## config.mk

```make
export PLATFORM = ihp-sg13g2
export DESIGN_NAME = pc_unit_ras
export DESIGN_NICKNAME = d
export VERILOG_FILES = /design/src/rtl/pc_unit_ras.sv
export SDC_FILE = /design/constraint.sdc
export NUM_CORES = 1
export LEC_CHECK = 0
export ABC_CLOCK_PERIOD_IN_PS = 6060
export BUFFER_PORTS_ARGS = -buffer_cell sg13g2_buf_2
export CORE_UTILIZATION = 32
export DETAILED_ROUTE_END_ITERATION = 8
export SYNTH_ARGS = -nofsm -noshare
export SYNTH_HDL_FRONTEND = slang
export SYNTH_SLANG_ARGS = --single-unit
```

## constraint.sdc

```tcl
create_clock -name clk -period 6.06 [get_ports clk]
set_input_delay 0.909 -clock clk [delete_from_list [all_inputs] [get_ports clk]]
set_output_delay 0.909 -clock clk [all_outputs]
set_load 0.02 [all_outputs]
```

## src/rtl/pc_unit_ras.sv

```systemverilog
// Fetch program-counter unit: sequential, conditional branch, call/return via a
// circular return-address stack, back-end redirect, stall hold and sticky halt.
module pc_unit_ras #(
    parameter int ADDR_W = 16,
    parameter int STEP = 2,
    parameter int IMM_SHIFT = 1,
    parameter int RAS_DEPTH = 4,
    parameter logic [ADDR_W-1:0] RESET_PC = '0,
    localparam int CNT_W = $clog2(RAS_DEPTH + 1)
) (
    input  logic              clk,
    input  logic              rst,
    input  logic              stall,
    input  logic              hlt,
    input  logic              branch,
    input  logic [2:0]        cond,
    input  logic              flag_z,
    input  logic              flag_n,
    input  logic              flag_v,
    input  logic              addr_src,
    input  logic [ADDR_W-1:0] imm_off,
    input  logic [ADDR_W-1:0] reg_addr,
    input  logic              call,
    input  logic              ret,
    input  logic              redirect_valid,
    input  logic [ADDR_W-1:0] redirect_addr,
    output logic [ADDR_W-1:0] pc,
    output logic [ADDR_W-1:0] pc_plus,
    output logic              taken,
    output logic              halted,
    output logic [CNT_W-1:0]  ras_count,
    output logic              ras_overflow,
    output logic              ras_underflow
);

    localparam int PTR_W = $clog2(RAS_DEPTH);
    localparam logic [CNT_W-1:0] FULL = CNT_W'(RAS_DEPTH);

    typedef enum logic [2:0] {
        ACT_HOLD,
        ACT_SEQ,
        ACT_REDIRECT,
        ACT_HALT,
        ACT_SWAP,
        ACT_POP,
        ACT_PUSH,
        ACT_BRANCH
    } action_t;

    action_t           act;
    logic [ADDR_W-1:0] ras_mem [RAS_DEPTH];
    logic [PTR_W-1:0]  ptr;
    logic [PTR_W-1:0]  top_idx;
    logic [CNT_W-1:0]  cnt;
    logic              ras_empty;
    logic              ras_full;
    logic [ADDR_W-1:0] rel_tgt;
    logic [ADDR_W-1:0] tgt;
    logic              cond_eval;
    logic              cond_ok;
    logic              wr_en;
    logic [PTR_W-1:0]  wr_idx;

    assign pc_plus   = pc + ADDR_W'(STEP);
    assign rel_tgt   = pc_plus + (imm_off << IMM_SHIFT);
    assign tgt       = addr_src ? rel_tgt : reg_addr;
    assign top_idx   = ptr - PTR_W'(1);
    assign ras_empty = (cnt == '0);
    assign ras_full  = (cnt == FULL);
    assign ras_count = cnt;

    always_comb begin
        cond_eval = 1'b0;
        case (cond)
            3'b000:  cond_eval = ~flag_z;
            3'b001:  cond_eval = flag_z;
            3'b010:  cond_eval = ~flag_z & ~flag_n;
            3'b011:  cond_eval = flag_n;
            3'b100:  cond_eval = ~flag_n;
            3'b101:  cond_eval = flag_n | flag_z;
            3'b110:  cond_eval = flag_v;
            default: cond_eval = 1'b1;
        endcase
    end

    assign cond_ok = branch & cond_eval;

    // Priority chain; a swap or pop on an empty stack falls through to pc_plus.
    always_comb begin
        act = ACT_HOLD;
        if (rst || halted)       act = ACT_HOLD;
        else if (redirect_valid) act = ACT_REDIRECT;
        else if (hlt)            act = ACT_HALT;
        else if (stall)          act = ACT_HOLD;
        else if (ret && call)    act = ACT_SWAP;
        else if (ret)            act = ACT_POP;
        else if (call)           act = ACT_PUSH;
        else if (cond_ok)        act = ACT_BRANCH;
        else                     act = ACT_SEQ;
    end

    always_comb begin
        taken = 1'b0;
        case (act)
            ACT_REDIRECT, ACT_PUSH, ACT_BRANCH: taken = 1'b1;
            ACT_SWAP, ACT_POP:                  taken = ~ras_empty;
            default:                            taken = 1'b0;
        endcase
    end

    // A swap writes in place at the top unless the stack is empty, then it pushes.
    always_comb begin
        wr_en  = 1'b0;
        wr_idx = ptr;
        if (act == ACT_PUSH) begin
            wr_en = 1'b1;
        end else if (act == ACT_SWAP) begin
            wr_en  = 1'b1;
            wr_idx = ras_empty ? ptr : top_idx;
        end
    end

    always_ff @(posedge clk) begin
        if (wr_en)
            ras_mem[wr_idx] <= pc_plus;
    end

    always_ff @(posedge clk) begin
        if (rst) begin
            pc            <= RESET_PC;
            halted        <= 1'b0;
            cnt           <= '0;
            ptr           <= '0;
            ras_overflow  <= 1'b0;
            ras_underflow <= 1'b0;
        end else begin
            case (act)
                ACT_REDIRECT: pc <= redirect_addr;
                ACT_HALT:     halted <= 1'b1;
                ACT_SWAP: begin
                    if (ras_empty) begin
                        ras_underflow <= 1'b1;
                        ptr           <= ptr + PTR_W'(1);
                        cnt           <= CNT_W'(1);
                        pc            <= pc_plus;
                    end else begin
                        pc <= ras_mem[top_idx];
                    end
                end
                ACT_POP: begin
                    if (ras_empty) begin
                        ras_underflow <= 1'b1;
                        pc            <= pc_plus;
                    end else begin
                        pc  <= ras_mem[top_idx];
                        ptr <= top_idx;
                        cnt <= cnt - CNT_W'(1);
                    end
                end
                ACT_PUSH: begin
                    ptr <= ptr + PTR_W'(1);
                    if (ras_full)
                        ras_overflow <= 1'b1;
                    else
                        cnt <= cnt + CNT_W'(1);
                    pc <= tgt;
                end
                ACT_BRANCH: pc <= tgt;
                ACT_SEQ:    pc <= pc_plus;
                default:    ;
            endcase
        end
    end

endmodule

```

# After elaboration in Yosys (flattened, before gate mapping)
# Memory sizes are Yosys's and may differ from the RTL's.
# Cells that the tools add are included.
totals:
  mem_bits_rw: 64
  out_inout_bits: 39
  register_bits: 24
  mem_count: 1
  word_cells: 75
  in_bits: 63
op_classes:
  n_mux: 26
  n_addsub: 6
  n_eq_ne: 17
  reduce_logical: 13
  bitwise_logic: 6
mem_list:
  columns: ["memory", "depth", "word_bits", "read_ports", "rd_ports_with_merged_regs", "write_ports", "line_no", "rtl"]
  rows:
  - ["ras_mem", 4, 16, 1, 0, 1, "51", "logic [ADDR_W-1:0] ras_mem [RAS_DEPTH];"]
op_table:
  columns: ["op", "count"]
  rows:
  - ["case mux 16 bit (4 select lines)", 1]
  - ["2-to-1 mux 3 bit", 11]
  - ["2-to-1 mux 16 bit", 2]
  - ["== test 3 bit, second input constant", 8]
  - ["adder 16 bit", 1]
  - ["adder 16 x 2 -> 16 bit, second input constant", 1]
  - ["== test 3 x 2 -> 1 bit, second input constant", 4]
  - ["case mux 3 bit (3 select lines)", 1]
  - ["2-to-1 mux 2 bit", 4]
  - ["case mux 1 bit (7 select lines)", 1]
  - ["== test 3 x 1 -> 1 bit, second input constant", 2]
  - ["zero test 3 bit", 2]
  - ["!= test 2 bit, second input constant", 3]
  - ["case mux 2 bit (3 select lines)", 1]
  - ["AND reduction 2 bit", 3]
  - ["2-to-1 mux 1 bit", 4]
  - ["AND reduction 4 bit", 1]
  - ["nonzero test 4 bit", 1]
  - ["OR reduction 2 bit", 2]
  - ["adder 3 x 1 -> 3 bit, second input constant", 1]
  - ["NOT 1 bit", 3]
  - ["nonzero test 3 bit", 1]
  - ["OR reduction 3 bit", 1]
  - ["subtractor 3 x 1 -> 3 bit, second input constant", 1]
  - ["other kinds (7)", 8]

# Depth between registers and ports, before layout
logic_depth:
  ltp_word: 17
  ltp_mapped: 16
  ltp_nobuf: 11

# Worst setup path before layout
# OpenSTA, ideal clock, no wires.
synth_timing:
  path_type: "input to output"
  start: "input port rst"
  end: "output port taken"
  n_path_buf: 2
  arrival_ns: 2.093
  cell_stages: 8
  slack_ns: 3.058
  required_ns: 5.151
  cell_sequence: "buf_1 inv_1 nand2_1 nor4_1 nand3_1 a21oi_1 buf_1 nor2_1"
synth_between:
  elab_chain_len: 5
  elab_cells_between_ends: 10
  classes_between: "5 x eq/ne; 2 x mux; 3 x reduce/logical"
synth_lines:
  columns: ["item", "line_no", "rtl"]
  rows:
  - ["from (decl)", "12", "input logic rst,"]
  - ["logical OR 1 bit *", "91", "if (rst || halted) act = ACT_HOLD;"]
  - ["2-to-1 mux 3 bit *", "91", null]
  - ["== test 3 bit or == test 3 x 2 -> 1 bit (tied branches)", "104", "case (act)"]
  - ["OR reduction 3 bit or OR reduction 2 bit (tied branches)", null, null]
  - ["case mux 1 bit (2 select lines) *", "104", null]
  - ["to (decl)", "29", "output logic taken,"]
# Mark *: on every way between the ends. The rest lies on a longest branch, timed or not.

# Worst setup path after layout
layout_timing:
  start: "input port cond[2]"
  end: "output port taken"
layout_between:
  elab_chain_len: 14
  elab_cells_between_ends: 25
  classes_between: "11 x eq/ne; 10 x mux; 1 x bitwise; 3 x reduce/logical"
layout_lines:
  columns: ["item", "line_no", "rtl"]
  rows:
  - ["from (decl)", "16", "input logic [2:0] cond,"]
  - ["== test 3 bit, or another cell as far along", "74", "case (cond)"]
  - ["case mux 1 bit (7 select lines) *", "74", null]
  - ["bitwise AND 1 bit *", "86", "assign cond_ok = branch & cond_eval;"]
  - ["2-to-1 mux 3 bit *", "98", "else if (cond_ok) act = ACT_BRANCH;"]
  - ["2-to-1 mux 3 bit *", "97", "else if (call) act = ACT_PUSH;"]
  - ["2-to-1 mux 3 bit *", "96", "else if (ret) act = ACT_POP;"]
  - ["2-to-1 mux 3 bit *", "95", "else if (ret && call) act = ACT_SWAP;"]
  - ["2-to-1 mux 3 bit *", "94", "else if (stall) act = ACT_HOLD;"]
  - ["2-to-1 mux 3 bit *", "93", "else if (hlt) act = ACT_HALT;"]
  - ["2-to-1 mux 3 bit *", "92", "else if (redirect_valid) act = ACT_REDIRECT;"]
  - ["2-to-1 mux 3 bit *", "91", null]
  - ["== test 3 bit or == test 3 x 2 -> 1 bit (tied branches)", "104", null]
  - ["OR reduction 3 bit or OR reduction 2 bit (tied branches)", null, null]
  - ["case mux 1 bit (2 select lines) *", "104", null]
# Marks and branches as above.

==> run summary <==
Max-cap violations in this run came to 0. The combinational group share of total power is 12.5%, and the global route total overflow is 0. The Metal2 layer wirelength in the final routing came out at 12.8 mm.

The critical path is of the in -> out type. The root buffer cell chosen for the clock tree is sg13g2_buf_8. Dividing total power by cell area gives a power density of 132 nW/µm². In this run the cell area of the synthesized design comes to 10,500 µm².

The maximum buffer depth of the clock tree is 2, and the setup violation total in the final timing report is 0. For the achievable clock frequency, the log shows 310 MHz. The number of buffers inserted by port buffering is 100, and the post-route clock skew is 12.4 ps. Detailed routing inserted a total of 5,093 vias. For this design the total switching power over the nets is 334 µW. For the data required time at the worst endpoint, the log shows 5150 ps. At the worst endpoint, the arrival time is 2310 ps. The logs give 17.3% for the Metal2 capacity usage during global routing and 0.540 for the routability congestion estimate from global placement.

0 antenna diodes ended up in the layout. The worst-case setup margin in the final layout is 2840 ps. The tools report the cell leakage power as 1280 nW. The logs give 102 for the number of I/O pins and 0 for the number of antenna violations at the first check in global routing. The tools report the floorplan die area as 46,800 µm².

By area the synthesized netlist is led by sg13g2_dfrbpq_1 41%, sg13g2_mux2_1 10%, sg13g2_mux4_1 5.8%. The detailed router finished its first iteration with 334 violations. The path class of the tightest hold or removal check is reg -> reg. The detail-routed via count per cell was 6.16. Measured along the y axis, the die boundary spans 216 µm.

The worst setup path is launched from a primary input. The cell taking the most area after synthesis was sg13g2_dfrbpq_1. After synthesis, flip-flops and latches occupy 41.0% of the total area.

The internal portion of the total power is 1.33 mW. The total of flip-flops plus latches after synthesis was 88. For the final HPWL from detailed placement, the log shows 19.6 mm.

For this design, the CTS-stage hold fixing added 0 buffers. The Metal4 routing resource usage after global routing was 0%; the total of cells resized after clock tree synthesis was 0. The worst hold slack after final layout was 281 ps; the number of H-tree levels was 4. TritonCTS built the clock tree. Global routing consumed, on the Metal3 layer, 11.5% of the routing resources.

The sum of Metal4 wire segment lengths after detailed routing was 570 µm; the total track usage was 7.03%. The tools report the capturing element type of the critical path as a primary output. Top fanout value on the critical path: 8. Before CTS, the worst setup slack after placement is 2620 ps. The number of max-fanout violations in the final report is 1, and the total wire length after detailed routing is 24.8 mm.

Dividing the final minimum period by the clock period gives 53.2%. The global routing stage identified its most utilized layer as Metal2. The clock slew at the register clock pins of the worst setup and hold paths was 30 ps; the cell count after synthesis was 625. The logs give 0 for the number of failing hold endpoints at the final stage and 884 for the net total in the final layout.

The x dimension of the die was 216 µm; the slew at the pin with the worst max-slew slack was 621 ps. The total clock buffers created by CTS came out at 17. Detailed routing placed a total of 11.4 mm of wire on Metal3. The max-slew violation total from the final report was 0. The via count of the first global-routing pass is 5,182, and the mean routed wirelength per cell is 30.0 µm. The clock reaches the later pin of the worst-skew pair after 300 ps. The first global-routing pass estimated 37.8 mm of wire. In this run the core area contains 47 standard-cell rows.

Entering global routing, the biggest net connects 17 pins. The run finished, with violations left. Setup repair after global routing left no endpoint under its margin.

In this run, the clock network consumes 35.5% of the power. The average cell area after synthesis works out to 16.8 µm². The count of clock tree sinks was 88; the proportion of layout cells with a drive suffix above 1 was 15.1%. Once the floorplan was initialized, standard cells occupied 32.7% of the core. The floorplan step defined a core boundary enclosing 32,100 µm². In this run the remaining antenna-violating nets after routing total 0. After detailed routing, the number of remaining DRC violations is 0. The count of buffers added by post-CTS timing repair for setup is 0, and the length of the first detailed-routing pass in iterations is 4. Once layout is complete, the utilization of the core stands at 39.4%. The sequential group share of total power is 52.0%, and the clock period minus final worst setup slack is 3220 ps. The tools report the worst relative slew slack as 75.2%. The tools report the number of warning messages in the yosys log as 1.

The fraction of power spent switching nets is 20.1%, and the number of well-tap cells placed is 0. The number of different library cells used by synthesis comes to 36. The layout overhead on the synthesized area came out at 20.4%. The fraction of synthesized cell area taken by the top area cell type works out to 41.0%. The checks that failed: max-fanout violations. Setup total negative slack on the finished layout was measured at 0 ps. The largest voltage drop on the vdd net is 2.49 mV.
[registers in the layout, summed over array words and instances (netlist names)]
signal         flops
ras_mem           64
pc                16
ras_count          3
ptr                2
halted             1
ras_overflow       1
ras_underflow      1
[power groups by stage]
stage | clock (mW) | combinational [mW] | sequential (mW)
final | 0.591 | 0.207 | 0.866
after global routing | 0.618 | 0.230 | 0.870
after CTS | 0.598 | 0.208 | 0.867
after detailed placement | 0 | 0.206 | 0.874
after global placement | 0 | 0.204 | 0.873
after floorplan | 0 | 0.140 | 0.871
[cell usage after synthesis, drive strengths merged]
master,instances
xor2,6
nor4,7
o21ai,49
and2,7
and4,2
tiehi,1
a21o,12
nand3,15
nand2b,3
buf,53
nand4,7
and3,8
nand3b,2
nor3,21
dfrbpq,88
xnor2,35
a22oi,21
or4,2
mux2,59
nor2b,8
or3,2
a221oi,32
nor2,40
or2,6
mux4,16
a21oi,34
inv,37
nand2,52
[cell type report]
cell class / count / area (µm²)
repair buffers: 143 / 1220
flip-flops and latches: 88 / 4310
multi-input cells: 446 / 5490
inverters: 37 / 203
clock buffers: 17 / 749
tie cells: 88 / 639
fillers: 2021 / 19500
clock inverters: 8 / 43.5
[critical path: stages]
cell            delay (ps)
sg13g2_buf_2            70
sg13g2_nor2b_1          70
sg13g2_o21ai_1          90
sg13g2_nand4_1         120
sg13g2_a21oi_1         160
sg13g2_o21ai_1         130
sg13g2_a21oi_1         160
sg13g2_a21oi_1         300
sg13g2_nor2_1          140
sg13g2_buf_2           140
[path summary, 6_finish.rpt]
check          startpoint  cells past startpoint           end  slack, ps
min reg2reg  ras_overflow                      2  ras_overflow        280
max reg2reg         pc[1]                     11        pc[15]       3200
min          ras_overflow                      2  ras_overflow        280
max               cond[2]                     10         taken       2840
[metrics by stage]
stage / total power [mW] / std cells / area (µm²)
floorplan: 1.01 / 712 / 11100
finish: 1.67 / 827 / 12700
global placement: 1.08 / 802 / 11900
global route: 1.72 / 827 / 12700
detailed placement: 1.08 / 802 / 11900
CTS: 1.67 / 827 / 12700
[metal layers]
layer / part of all wire (%) / up-vias
Metal5: 0 / -
Metal4: 2.3 / 0
Metal3: 46 / 89
Metal2: 52 / 2363
Metal1: - / 2641
[placed cells by master (no fill, tap or decap), types with 6 or more instances in the layout]
| master | netlist | layout |
|---|---|---|
| sg13g2_mux4_1 | 16 | 16 |
| sg13g2_xnor2_1 | 35 | 35 |
| sg13g2_mux2_1 | 59 | 59 |
| sg13g2_xor2_1 | 6 | 6 |
| sg13g2_o21ai_1 | 49 | 49 |
| sg13g2_and3_1 | 6 | 6 |
| sg13g2_dfrbpq_1 | 88 | 88 |
| sg13g2_tiehi | 1 | 88 |
| sg13g2_or2_1 | 6 | 6 |
| sg13g2_nand3_1 | 15 | 15 |
| sg13g2_buf_16 | 0 | 16 |
| sg13g2_nand4_1 | 7 | 7 |
| sg13g2_buf_1 | 38 | 43 |
| sg13g2_buf_2 | 7 | 100 |
| sg13g2_nor2_1 | 40 | 40 |
| sg13g2_nor3_1 | 20 | 20 |
| sg13g2_a21o_1 | 12 | 12 |
| sg13g2_and2_1 | 7 | 7 |
| sg13g2_a21oi_1 | 33 | 33 |
| sg13g2_a221oi_1 | 32 | 32 |
| sg13g2_nor2b_1 | 8 | 8 |
| sg13g2_nand2_1 | 52 | 52 |
| sg13g2_inv_1 | 36 | 44 |
| sg13g2_a22oi_1 | 21 | 21 |
[cell families after synthesis]
group,synth area share [%]
and+or+nand+nor,15.4
AOI/OAI and AO/OA,15.2
buffers and inverters,6.69
DFF,41.0
muxes,16.0
xor gates and xnor gates,5.66
other,0.0690
Note: power is estimated with default switching activity, not from simulation.
